**src/rtl/instr_pkg.sv**
```systemverilog
// Shared constants and encodings for the instruction fetch register slice.
package instr_pkg;

  localparam int DEF_IN_W      = 8;
  localparam int DEF_NUM_PARTS = 2;
  localparam int DEF_DEPTH     = 2;

  typedef enum logic {
    MODE_AUTO   = 1'b0,
    MODE_DIRECT = 1'b1
  } mode_e;

  // Slice selector width; a single-slice instruction still gets a 1-bit select.
  function automatic int sel_width(input int num_parts);
    return (num_parts > 1) ? $clog2(num_parts) : 1;
  endfunction

endpackage

```
**src/rtl/instr_queue.sv**
```systemverilog
// Shift-register FIFO: entry 0 is always the head, so the head data, valid
// flag and occupancy all come straight from flops.
module instr_queue
  import instr_pkg::*;
#(
  parameter int W     = DEF_IN_W * DEF_NUM_PARTS,
  parameter int DEPTH = DEF_DEPTH
) (
  input  logic                       Clock,
  input  logic                       Reset,
  input  logic                       push,
  input  logic [W-1:0]               push_data,
  input  logic                       pop,
  input  logic                       flush,
  output logic                       valid,
  output logic [W-1:0]               data,
  output logic [$clog2(DEPTH+1)-1:0] count
);

  localparam int CW = $clog2(DEPTH + 1);

  logic [W-1:0]  entries   [DEPTH];
  logic [W-1:0]  entries_n [DEPTH];
  logic [CW-1:0] count_n;
  logic [CW-1:0] wr_idx;
  logic          do_pop;
  logic          do_push;

  assign do_pop  = pop && (count != '0);
  assign do_push = push && ((count < CW'(DEPTH)) || do_pop);
  assign wr_idx  = count - CW'(do_pop);

  // Next-state: shift out the head on pop, then drop the new word into the first free slot.
  always_comb begin
    // NOTE: every combinational output gets a default first so no path leaves it unassigned (no latch).
    entries_n = entries;
    count_n   = count + CW'(do_push) - CW'(do_pop);
    if (do_pop) begin
      for (int i = 0; i < DEPTH - 1; i++) entries_n[i] = entries[i + 1];
    end
    if (do_push) begin
      for (int i = 0; i < DEPTH; i++) begin
        if (wr_idx == CW'(i)) entries_n[i] = push_data;
      end
    end
    if (flush) begin
      count_n = '0;
      for (int i = 0; i < DEPTH; i++) entries_n[i] = '0;
    end
  end

  // Storage, occupancy and registered valid flag.
  always_ff @(posedge Clock or posedge Reset) begin
    if (Reset) begin
      // NOTE: storage is reset because entry 0 drives the visible head output, which must read zero in reset.
      for (int i = 0; i < DEPTH; i++) entries[i] <= '0;
      count <= '0;
      valid <= 1'b0;
    end else begin
      // NOTE: state updates use non-blocking assignments so every flop samples pre-edge values.
      entries <= entries_n;
      count   <= count_n;
      valid   <= (count_n != '0);
    end
  end

  assign data = entries[0];

endmodule

```
**src/rtl/instruction_fetch_register.sv**
```systemverilog
// Assembles an instruction from IN_W-bit slices (sequentially or by address)
// and hands completed words to a small output queue.
module instruction_fetch_register
  import instr_pkg::*;
#(
  parameter int IN_W      = DEF_IN_W,
  parameter int NUM_PARTS = DEF_NUM_PARTS,
  parameter int DEPTH     = DEF_DEPTH
) (
  input  logic                              Clock,
  input  logic                              Reset,
  input  logic [IN_W-1:0]                   I,
  input  logic                              Write,
  input  logic                              Mode,
  input  logic [sel_width(NUM_PARTS)-1:0]   Sel,
  input  logic                              Commit,
  input  logic                              Flush,
  input  logic                              OutReady,
  output logic [IN_W*NUM_PARTS-1:0]         IROut,
  output logic                              WriteReady,
  output logic                              OutValid,
  output logic [IN_W*NUM_PARTS-1:0]         OutData,
  output logic [$clog2(DEPTH+1)-1:0]        Count
);

  localparam int W  = IN_W * NUM_PARTS;
  localparam int SW = sel_width(NUM_PARTS);
  localparam int CW = $clog2(DEPTH + 1);

  mode_e         mode;
  logic [SW-1:0] ptr;
  logic [SW-1:0] ptr_n;
  logic [SW-1:0] slot;
  logic [W-1:0]  ir_q;
  logic [W-1:0]  ir_n;
  logic          last;
  logic          space;
  logic          wr_en;
  logic          push;

  assign mode  = mode_e'(Mode);
  assign last  = (ptr == SW'(NUM_PARTS - 1));
  // Space counts a same-edge pop, so a full queue still takes a word while draining.
  assign space = (Count < CW'(DEPTH)) || (OutValid && OutReady);

  // Only the completing slice of an auto-mode instruction can be stalled.
  assign WriteReady = (mode == MODE_DIRECT) ? space : (!last || space);

  // Slice selection, pointer advance and push decision; the merged word is what gets pushed.
  always_comb begin
    slot  = ptr;
    wr_en = 1'b0;
    push  = 1'b0;
    ptr_n = ptr;
    if (mode == MODE_DIRECT) begin
      slot  = Sel;
      wr_en = Write;
      push  = Commit && space;
      ptr_n = '0;
    end else begin
      wr_en = Write && WriteReady;
      push  = wr_en && last;
      if (wr_en) ptr_n = last ? '0 : ptr + SW'(1);
    end

    // An out-of-range Sel matches no slice and therefore writes nothing.
    ir_n = ir_q;
    for (int p = 0; p < NUM_PARTS; p++) begin
      if (wr_en && (slot == SW'(p))) ir_n[p*IN_W +: IN_W] = I;
    end

    if (Flush) begin
      ptr_n = '0;
      ir_n  = '0;
      push  = 1'b0;
    end
  end

  // Assembly register and slice pointer.
  always_ff @(posedge Clock or posedge Reset) begin
    if (Reset) begin
      ir_q <= '0;
      ptr  <= '0;
    end else begin
      ir_q <= ir_n;
      ptr  <= ptr_n;
    end
  end

  assign IROut = ir_q;

  instr_queue #(
    .W     (W),
    .DEPTH (DEPTH)
  ) u_queue (
    .Clock     (Clock),
    .Reset     (Reset),
    .push      (push),
    .push_data (ir_n),
    .pop       (OutValid && OutReady),
    .flush     (Flush),
    .valid     (OutValid),
    .data      (OutData),
    .count     (Count)
  );

endmodule

```
**config.mk**
```make
export PLATFORM = asap7
export DESIGN_NAME = instruction_fetch_register
export DESIGN_NICKNAME = d
export VERILOG_FILES = /design/src/rtl/instr_pkg.sv /design/src/rtl/instr_queue.sv /design/src/rtl/instruction_fetch_register.sv
export SDC_FILE = /design/constraint.sdc
export NUM_CORES = 1
export LEC_CHECK = 0
export ABC_AREA = 1
export CORE_MARGIN = 2
export CORE_UTILIZATION = 38
export CORNER = TC
export DETAILED_ROUTE_END_ITERATION = 6
export DONT_BUFFER_PORTS = 1
export PLACE_DENSITY_LB_ADDON = 0.3
export SYNTH_ARGS = -nofsm -noshare
export SYNTH_HDL_FRONTEND = slang
export SYNTH_SLANG_ARGS = --single-unit
export TNS_END_PERCENT = 1
```
**constraint.sdc**
```tcl
# times in ps, capacitances in fF
create_clock -name Clock -period 373 [get_ports Clock]
set_clock_uncertainty 20 [all_clocks]
set_input_delay 37.3 -clock Clock [delete_from_list [all_inputs] [get_ports Clock]]
set_output_delay 37.3 -clock Clock [all_outputs]
set_load 2 [all_outputs]
```
==> results.sh, run 1 <==
export IMPL_fin_setup_tns_ps=0
export IMPL_tightestPinTransition_ps=244
export IMPL_detail_route_antenna_nets=0
export IMPL_max_cap_violations=0
export IMPL_crit_path_frequent_cell="OAI21x1"
export IMPL_slowest_stage="DFFASRHQNx1"
export IMPL_min_to="IROut[8]$_DFF_PP0_"
export IMPL_first_pass_iters=2
export IMPL_netlist_area_leader_share=0.388
export IMPL_worst_endpoint_arrival_ps=353
export IMPL_start_util=0.390
export IMPL_multi_input_area_sq_um=24.6
export IMPL_grt_max_degree=53
export IMPL_cp_top_family="compound AO/OA/AOI/OAI gates"
export IMPL_drt_iter0_markers=26
export IMPL_cp_cell_sequence="INVx3 -> OAI21x1 -> NAND2x1 -> OAI21x1 -> AOI21x1 -> BUFx3 -> NAND2x1 -> OAI21x1"
export IMPL_regArea_sq_um=19.7
export IMPL_reg2reg_to="u_queue.entries[5]$_DFFE_PP0P_"
export IMPL_portBuffers=0
export IMPL_min_from="I[0]"
export IMPL_syn_area_sq_um=50.9
export IMPL_vias=3187
export IMPL_grt_setup_unrepaired="false"
export IMPL_yosysWarnings=1
export IMPL_crit_path_max_incr_delay_ps=84
export IMPL_power_density_nw_per_um2=5580
export IMPL_n_fill_cell=677
export IMPL_via_per_inst=6.05
export IMPL_grt_use_total=0.0520
export IMPL_cts_repair_resized=0
export IMPL_syn_inst=386
export IMPL_nets=458
export IMPL_endpoint_kind="flip-flop"
export IMPL_leakagePower_nw=36.1
export IMPL_antenna_cells=0
export IMPL_setup_slack_ps=39.4
export IMPL_cts_buffer_depth=2
export IMPL_path_buf_inv=2
export IMPL_io_pins=52
export IMPL_hpwl_microns=752
export IMPL_fp_row_count=42
export IMPL_die_x_microns=15.6
export IMPL_first_global_vias=2982
export IMPL_p_total_uw=312
export IMPL_hold_path_class="in2reg"
export IMPL_report_final_slew_viol_count=0
export IMPL_min_period_over_period=0.894
export IMPL_setup_violations=0
export IMPL_max_slew_margin=0.236
export IMPL_yosys_cell_types_count=22
export IMPL_cp_required_ps=393
export IMPL_grt_overflow=0
export IMPL_cts_sinks=52
export IMPL_regToRegSetupSlack_ps=39
export IMPL_avgSynthCellArea_sq_um=0.132
export IMPL_htreeDepth=2
export IMPL_synth_area_top_cells="DFFASRHQNx1, AOI21x1, NOR2x1"
export IMPL_die_h_microns=15.6
export IMPL_crit_fanout=20
export IMPL_routedWlPerCell_microns=1.92
export IMPL_gp_congestion=0.536
export IMPL_crit_type="reg2reg"
export IMPL_hold_path_depth=4
export IMPL_hold_viol_final=0
export IMPL_wl_microns=1010
export IMPL_place_ws_ps=45.3
export IMPL_cts_root_buf="BUFx4"
export IMPL_clkTransAtPathRegs_ps=28
export IMPL_period_needed_ps=334
export IMPL_worst_hold_slack_ps=5.39
export IMPL_ir_drop_mv=1.79
export IMPL_cts_tree="built"
export IMPL_die_area_sq_um=242
export IMPL_timing_rr_start="u_queue.count[1]$_DFF_PP0_"
export IMPL_drc_errors=0
export IMPL_status="finished clean"
export IMPL_numCtsBuffers=5
export IMPL_start_kind="flip-flop"
export IMPL_fmax_mhz=3000
export IMPL_seq_area_frac_synth=0.388
export IMPL_yosys_area_top_type="DFFASRHQNx1"
export IMPL_drive_above_1_share=0.174
export IMPL_grt_pass1_wl_microns=1620
export IMPL_clock_latency_ps=58
export IMPL_area_delta_synth_final_pct=9.72
export IMPL_r2r_cells=8
export IMPL_coreArea_sq_um=130
export IMPL_synth_seq_cells=52
## report_power, final
group / switching [mW] / leakage, nW / internal [mW]
Combinational: 0.0698 / 27.5 / 0.0315
Sequential: 0.00615 / 7.66 / 0.113
Clock: 0.0520 / 0.972 / 0.0387
Total: 0.128 / 36.1 / 0.183
## state kept, by name, summed over array words and instances (netlist names)
signal	count
IROut	16
last	1
u_queue.count	2
u_queue.data	16
u_queue.entries	16
u_queue.valid	1
## timing repair
item | 4_1_cts | 5_1_grt
hold endpoints to repair | 87 | 0
setup buffers | 0 | 0
hold buffers | 24 | 0
## cells in the mapped netlist
library cell,number
NOR2x2,18
AND2x2,4
INVx3,2
NAND2x1,35
AOI21x1,40
BUFx3,4
NOR2x1,48
AO21x1,25
INVx1,71
AND3x1,1
INVx2,1
AO31x2,1
NAND3x1,24
BUFx6f,2
DFFASRHQNx1,52
OAI21x1,19
NAND2x2,4
BUFx2,28
BUFx12f,2
XOR2x2,2
OA21x2,2
TIEHIx1,1
## routing by layer
metal / vias to the layer above / track usage / wire length, microns
M2: 1790 / 0.122 / 432
M7: - / 0 / 0
M5: 0 / 0.0160 / 31
M4: 27 / 0.0205 / 90
M6: 0 / 0 / 0
M1: 1219 / - / -
M3: 151 / 0.0956 / 459
## cell usage in the layout, fill, tap and decap left out, types with 4 or more instances in the layout
cell	netlist	final
NAND2x2	4	4
AOI21x1	40	40
BUFx3	4	10
AND2x2	4	4
NOR2x1	48	48
TIEHIx1	1	52
BUFx2	28	26
NOR2x2	18	18
INVx1	71	70
DFFASRHQNx1	52	52
AO21x1	25	25
NAND2x1	35	35
BUFx4	0	5
OAI21x1	19	19
NAND3x1	24	24
## tightest hold or removal path, delay by kind of cell
kind / cells / cell delay, ps
AO/OA/AOI/OAI: 1 / 10
buffers and inverters: 2 / 37
AND/OR/NAND/NOR: 1 / 15
## through the flow
stage | instances | area, sq um | util
6_report | 527 | 55.8 | 0.428
5_1_grt | 527 | 55.8 | 0.428
4_1_cts | 527 | 55.8 | 0.428
3_5_place_dp | 495 | 53.2 | 0.408
3_3_place_gp | 495 | 53.2 | 0.408
2_1_floorplan | 437 | 53.1 | -
## cells by family after synthesis
family                 after synthesis  share of synthesized area
AO/OA/AOI/OAI                       87                      0.187
XOR/XNOR                             2                    0.00631
buffers and inverters              110                      0.128
flip-flops                          52                      0.388
other                                1                   0.000860
AND/OR/NAND/NOR                    134                      0.290
## how the worst max path moves through the flow
stage	end	cells past startpoint	slack, ps	from
2_1_floorplan	u_queue.data[11]$_DFF_PP0_	8	53	u_queue.count[1]$_DFF_PP0_
3_3_place_gp	u_queue.entries[8]$_DFFE_PP0P_	8	51	u_queue.count[1]$_DFF_PP0_
3_5_place_dp	u_queue.entries[5]$_DFFE_PP0P_	8	45	u_queue.count[1]$_DFF_PP0_
4_1_cts	u_queue.entries[10]$_DFFE_PP0P_	8	40	u_queue.count[1]$_DFF_PP0_
5_1_grt	u_queue.entries[5]$_DFFE_PP0P_	8	26	u_queue.count[1]$_DFF_PP0_
6_report	u_queue.entries[5]$_DFFE_PP0P_	8	39	u_queue.count[1]$_DFF_PP0_
## layout make-up
cell class	count	share of cell area
Multi-Input combinational cell	223	0.441
Tap cell	84	0.0439
Timing Repair Buffer	34	0.0470
Sequential cell	52	0.353
Clock buffer	8	0.0149
Inverter	74	0.0596
Tie cell	52	0.0408
Power figures use the tool's default switching activity.
==> run 2, diff against run 1 <==
Settings changed: CORE_UTILIZATION 38 to 50, SLEW_MARGIN set to 20.
==> results.sh, run 2 (same netlist as run 1, synthesis figures left out) <==
export IMPL_status="finished clean"
export IMPL_grt_pass1_wl_microns=1530
export IMPL_clkTransAtPathRegs_ps=50
export IMPL_endpoint_kind="flip-flop"
export IMPL_top_layer_used="M5"
export IMPL_fin_setup_tns_ps=0
export IMPL_m4_length_microns=95
export IMPL_tightestPinTransition_ps=252
export IMPL_die_h_microns=14.1
export IMPL_numCtsBuffers=5
export IMPL_via_per_inst=6.22
export IMPL_cts_sinks=52
export IMPL_wl_microns=957
export IMPL_report_final_slew_viol_count=0
export IMPL_htreeDepth=2
export IMPL_fp_row_count=36
export IMPL_drive_above_1_share=0.185
export IMPL_grt_setup_unrepaired="false"
export IMPL_first_pass_iters=4
export IMPL_reg2reg_to="u_queue.entries[13]$_DFFE_PP0P_"
export IMPL_min_to="IROut[12]$_DFF_PP0_"
export IMPL_vias=3241
export IMPL_cts_root_buf="BUFx2"
export IMPL_hold_viol_final=0
export IMPL_coreArea_sq_um=97.1
export IMPL_io_pins=52
export IMPL_clock_latency_ps=60
export IMPL_final_cell_mix="INVx1, DFFASRHQNx1, TIEHIx1"
export IMPL_cts_tree="built"
export IMPL_start_kind="flip-flop"
export IMPL_min_period_over_period=0.912
export IMPL_worst_hold_slack_ps=1.54
export IMPL_cts_buffer_depth=2
export IMPL_grt_overflow=0
export IMPL_wl_m2_microns=389
export IMPL_die_x_microns=14.1
export IMPL_max_cap_violations=0
export IMPL_r2r_cells=9
export IMPL_routedWlPerCell_microns=1.84
export IMPL_area_delta_synth_final_pct=9.69
export IMPL_regToRegSetupSlack_ps=33
export IMPL_period_needed_ps=340
export IMPL_gp_congestion=0.534
export IMPL_grt_max_degree=53
export IMPL_worst_endpoint_arrival_ps=359
export IMPL_timing_rr_start="u_queue.count[1]$_DFF_PP0_"
export IMPL_drt_iter0_markers=39
export IMPL_nets=464
export IMPL_n_fill_cell=551
export IMPL_ir_drop_mv=1.67
export IMPL_cp_required_ps=392
export IMPL_leakagePower_nw=36.6
export IMPL_crit_type="reg2reg"
export IMPL_hold_buffers=29
export IMPL_grt_use_total=0.0592
export IMPL_wl_m3_microns=447
export IMPL_setup_violations=0
export IMPL_start_util=0.524
export IMPL_hpwl_microns=698
export IMPL_cts_repair_resized=0
export IMPL_crit_fanout=20
export IMPL_power_density_nw_per_um2=5440
export IMPL_mostFrequentLayoutCell="INVx1"
export IMPL_p_total_uw=304
export IMPL_hold_path_class="in2reg"
export IMPL_die_area_sq_um=198
export IMPL_max_slew_margin=0.212
export IMPL_antenna_cells=0
export IMPL_min_from="I[4]"
export IMPL_fmax_mhz=2940
export IMPL_portBuffers=0
export IMPL_hold_path_depth=4
export IMPL_first_global_vias=2955
export IMPL_detail_route_antenna_nets=0
export IMPL_post_cts_setup_buffers=0
export IMPL_drc_errors=0
run 2: metrics by stage:
step	instance area [sq um]	cells	utilization	setup slack [ps]
after global placement	52.9	483	0.544	62.0
after global routing	55.8	521	0.574	24.6
final	55.8	521	0.574	33.0
after detailed placement	52.9	483	0.544	59.0
after floorplan	53.1	437	-	53.4
after CTS	55.7	520	0.574	37.3
run 2: worst max-delay path by stage:
stage,start,to,cells past startpoint
floorplan,u_queue.count[1]$_DFF_PP0_,u_queue.data[11]$_DFF_PP0_,8
global placement,u_queue.count[1]$_DFF_PP0_,u_queue.entries[9]$_DFFE_PP0P_,8
detailed placement,u_queue.count[1]$_DFF_PP0_,u_queue.entries[13]$_DFFE_PP0P_,8
CTS,u_queue.count[1]$_DFF_PP0_,u_queue.entries[13]$_DFFE_PP0P_,9
global route,u_queue.count[1]$_DFF_PP0_,u_queue.entries[13]$_DFFE_PP0P_,9
finish,u_queue.count[1]$_DFF_PP0_,u_queue.entries[13]$_DFFE_PP0P_,9
run 2: where the power goes:
part           leakage, nW  switching, mW  internal (mW)
registers             7.66        0.00623          0.113
logic                 28.1         0.0694         0.0322
clock network        0.827         0.0556         0.0276
total                 36.6          0.131          0.172
run 2: final cells by class:
type                       instances  area, sq um  share of cell area
clock inverter                     2        0.160             0.00288
timing repair buffer              40         3.06              0.0549
inverter                          74         3.32              0.0596
multi-input combinational        223         24.6               0.441
tie                               52         2.27              0.0408
tap                               72         2.10              0.0376
clock buffer                       6        0.569              0.0102
sequential                        52         19.7               0.353
run 2: critical path, cell delays in order, from the launching register on:
cell	delay (ps)
DFFASRHQNx1	91
INVx3	21
OAI21x1	18
OAI21x1	14
BUFx2	20
OAI21x1	18
AOI21x1	20
BUFx3	54
NAND2x1	23
OAI21x1	11
run 2: layer usage:
layer / global-route usage / up-vias
M7: 0 / -
M6: 0 / 0
M5: 0.0109 / 0
M4: 0.0230 / 31
M3: 0.115 / 174
M2: 0.140 / 1805
M1: - / 1231
==> run 3, diff against run 2 <==
Settings changed: CORE_UTILIZATION 50 to 40.
==> results.sh, run 3 (same netlist as run 1, synthesis figures left out) <==
export IMPL_p_seq_frac=0.386
export IMPL_cp_cell_sequence="INVx3 -> OAI21x1 -> NAND2x1 -> INVx1 -> AOI21x1 -> NOR2x1 -> BUFx3 -> NAND2x1 -> AOI21x1 -> BUFx2"
export IMPL_routedWlPerCell_microns=1.91
export IMPL_clkTransAtPathRegs_ps=28
export IMPL_io_pins=52
export IMPL_fp_row_count=41
export IMPL_report_final_slew_viol_count=0
export IMPL_die_area_sq_um=233
export IMPL_hold_viol_final=0
export IMPL_cts_sinks=52
export IMPL_start_kind="flip-flop"
export IMPL_area_delta_synth_final_pct=9.83
export IMPL_first_global_vias=2947
export IMPL_layoutNonFillerInstCount=525
export IMPL_power_density_nw_per_um2=5550
export IMPL_clock_latency_ps=59
export IMPL_drt_iter0_markers=90
export IMPL_grt_pass1_wl_microns=1600
export IMPL_die_x_microns=15.3
export IMPL_cp_required_ps=413
export IMPL_grt_setup_unrepaired="false"
export IMPL_htreeDepth=2
export IMPL_coreArea_sq_um=124
export IMPL_die_h_microns=15.3
export IMPL_intPower_uw=184
export IMPL_status="finished clean"
export IMPL_via_per_inst=6.02
export IMPL_fin_setup_tns_ps=0
export IMPL_p_clk_frac=0.289
export IMPL_crit_fanout=17
export IMPL_vias=3162
export IMPL_period_needed_ps=333
export IMPL_cts_tree="built"
export IMPL_worst_endpoint_arrival_ps=373
export IMPL_regToRegSetupSlack_ps=40
export IMPL_cts_root_buf="BUFx4"
export IMPL_min_period_over_period=0.894
export IMPL_drc_errors=0
export IMPL_tightestPinTransition_ps=232
export IMPL_portBuffers=0
export IMPL_slowest_stage="DFFASRHQNx1"
export IMPL_swShare=0.407
export IMPL_gp_congestion=0.546
export IMPL_endpoint_kind="flip-flop"
export IMPL_mostFrequentLayoutCell="INVx1"
export IMPL_max_slew_margin=0.274
export IMPL_first_pass_iters=2
export IMPL_hold_path_class="in2reg"
export IMPL_start_util=0.411
export IMPL_grt_overflow=0
export IMPL_setup_violations=0
export IMPL_place_detailed_instances=493
export IMPL_crit_path_max_incr_delay_ps=84
export IMPL_hpwl_microns=718
export IMPL_grt_use_total=0.0543
export IMPL_leakagePower_nw=36.4
export IMPL_worst_hold_slack_ps=3.20
export IMPL_power_switching_uw=126
export IMPL_detail_route_antenna_nets=0
export IMPL_ir_drop_mv=2.14
export IMPL_drive_above_1_share=0.174
export IMPL_crit_type="reg2reg"
export IMPL_max_cap_violations=0
export IMPL_final_cell_mix="INVx1, DFFASRHQNx1, TIEHIx1"
export IMPL_wl_microns=1000
export IMPL_nets=458
export IMPL_cts_buffer_depth=2
export IMPL_grt_max_degree=53
export IMPL_p_total_uw=310
export IMPL_numCtsBuffers=5
export IMPL_fmax_mhz=3000
export IMPL_pwr_share_comb=0.326
export IMPL_antenna_cells=0
## run 3: cell types whose count changed in the layout (fill, tap and decap cells not counted)
cell | previous run | this run
INVx4 | 1 | 0
BUFx8 | 0 | 1
BUFx3 | 10 | 8
BUFx10 | 1 | 0
BUFx4 | 0 | 5
BUFx6f | 0 | 2
INVx3 | 3 | 2
BUFx2 | 35 | 26
## run 3: routing by layer
metal,track usage,routed length (microns),vias up
M7,0,0,-
M4,0.0236,95,31
M2,0.124,411,1757
M1,-,-,1219
M3,0.105,468,155
M5,0.0132,27,0
M6,0,0,0
## run 3: cell type report
class / instances / area (sq um)
inverters: 74 / 3.32
well taps: 82 / 2.39
clock buffers: 8 / 0.831
fillers: 639 / 67.9
repair buffers: 34 / 2.74
tie cells: 52 / 2.27
flip-flops and latches: 52 / 19.7
multi-input cells: 223 / 24.6
## run 3: timing repair
action,CTS,global route
gates resized for setup,0,0
hold endpoints to repair,91,0
hold buffers,24,0
setup buffers,0,0
## run 3: power by group through the flow
stage	sequential [mW]	combinational, mW	clock (mW)
4_1_cts	0.120	0.102	0.0916
2_1_floorplan	0.122	0.0948	0
3_5_place_dp	0.123	0.0952	0
5_1_grt	0.120	0.108	0.0968
3_3_place_gp	0.123	0.0947	0
6_report	0.120	0.101	0.0895
## run 3: worst paths after layout
path | from | to | depth (start not counted)
setup / recovery | u_queue.count[1]$_DFF_PP0_ | u_queue.count[1]$_DFF_PP0_ | 10
hold / removal | Mode | u_queue.count[0]$_DFF_PP0_ | 4
setup reg to reg | u_queue.count[1]$_DFF_PP0_ | u_queue.count[1]$_DFF_PP0_ | 10
hold reg to reg | u_queue.entries[5]$_DFFE_PP0P_ | u_queue.entries[5]$_DFFE_PP0P_ | 3
max in group asynchronous | Reset | u_queue.count[0]$_DFF_PP0_ | 2
min in group asynchronous | Reset | u_queue.data[10]$_DFF_PP0_ | 2
## run 3: per-stage QoR
stage               setup slack (ps)  cell area, sq um   util
floorplan                       53.4              53.1      -
global placement                60.4              53.3  0.431
detailed placement              57.7              53.3  0.431
CTS                             38.7              55.9  0.451
global route                    24.7              55.9  0.451
finish                          39.5              55.9  0.451
## run 3: worst max-delay path, delay by kind of cell (launching register included)
kind | cells | cell delay, ps
buffers and inverters | 4 | 101
flip-flops | 1 | 84
AND/OR/NAND/NOR | 3 | 73
AO/OA/AOI/OAI | 3 | 53
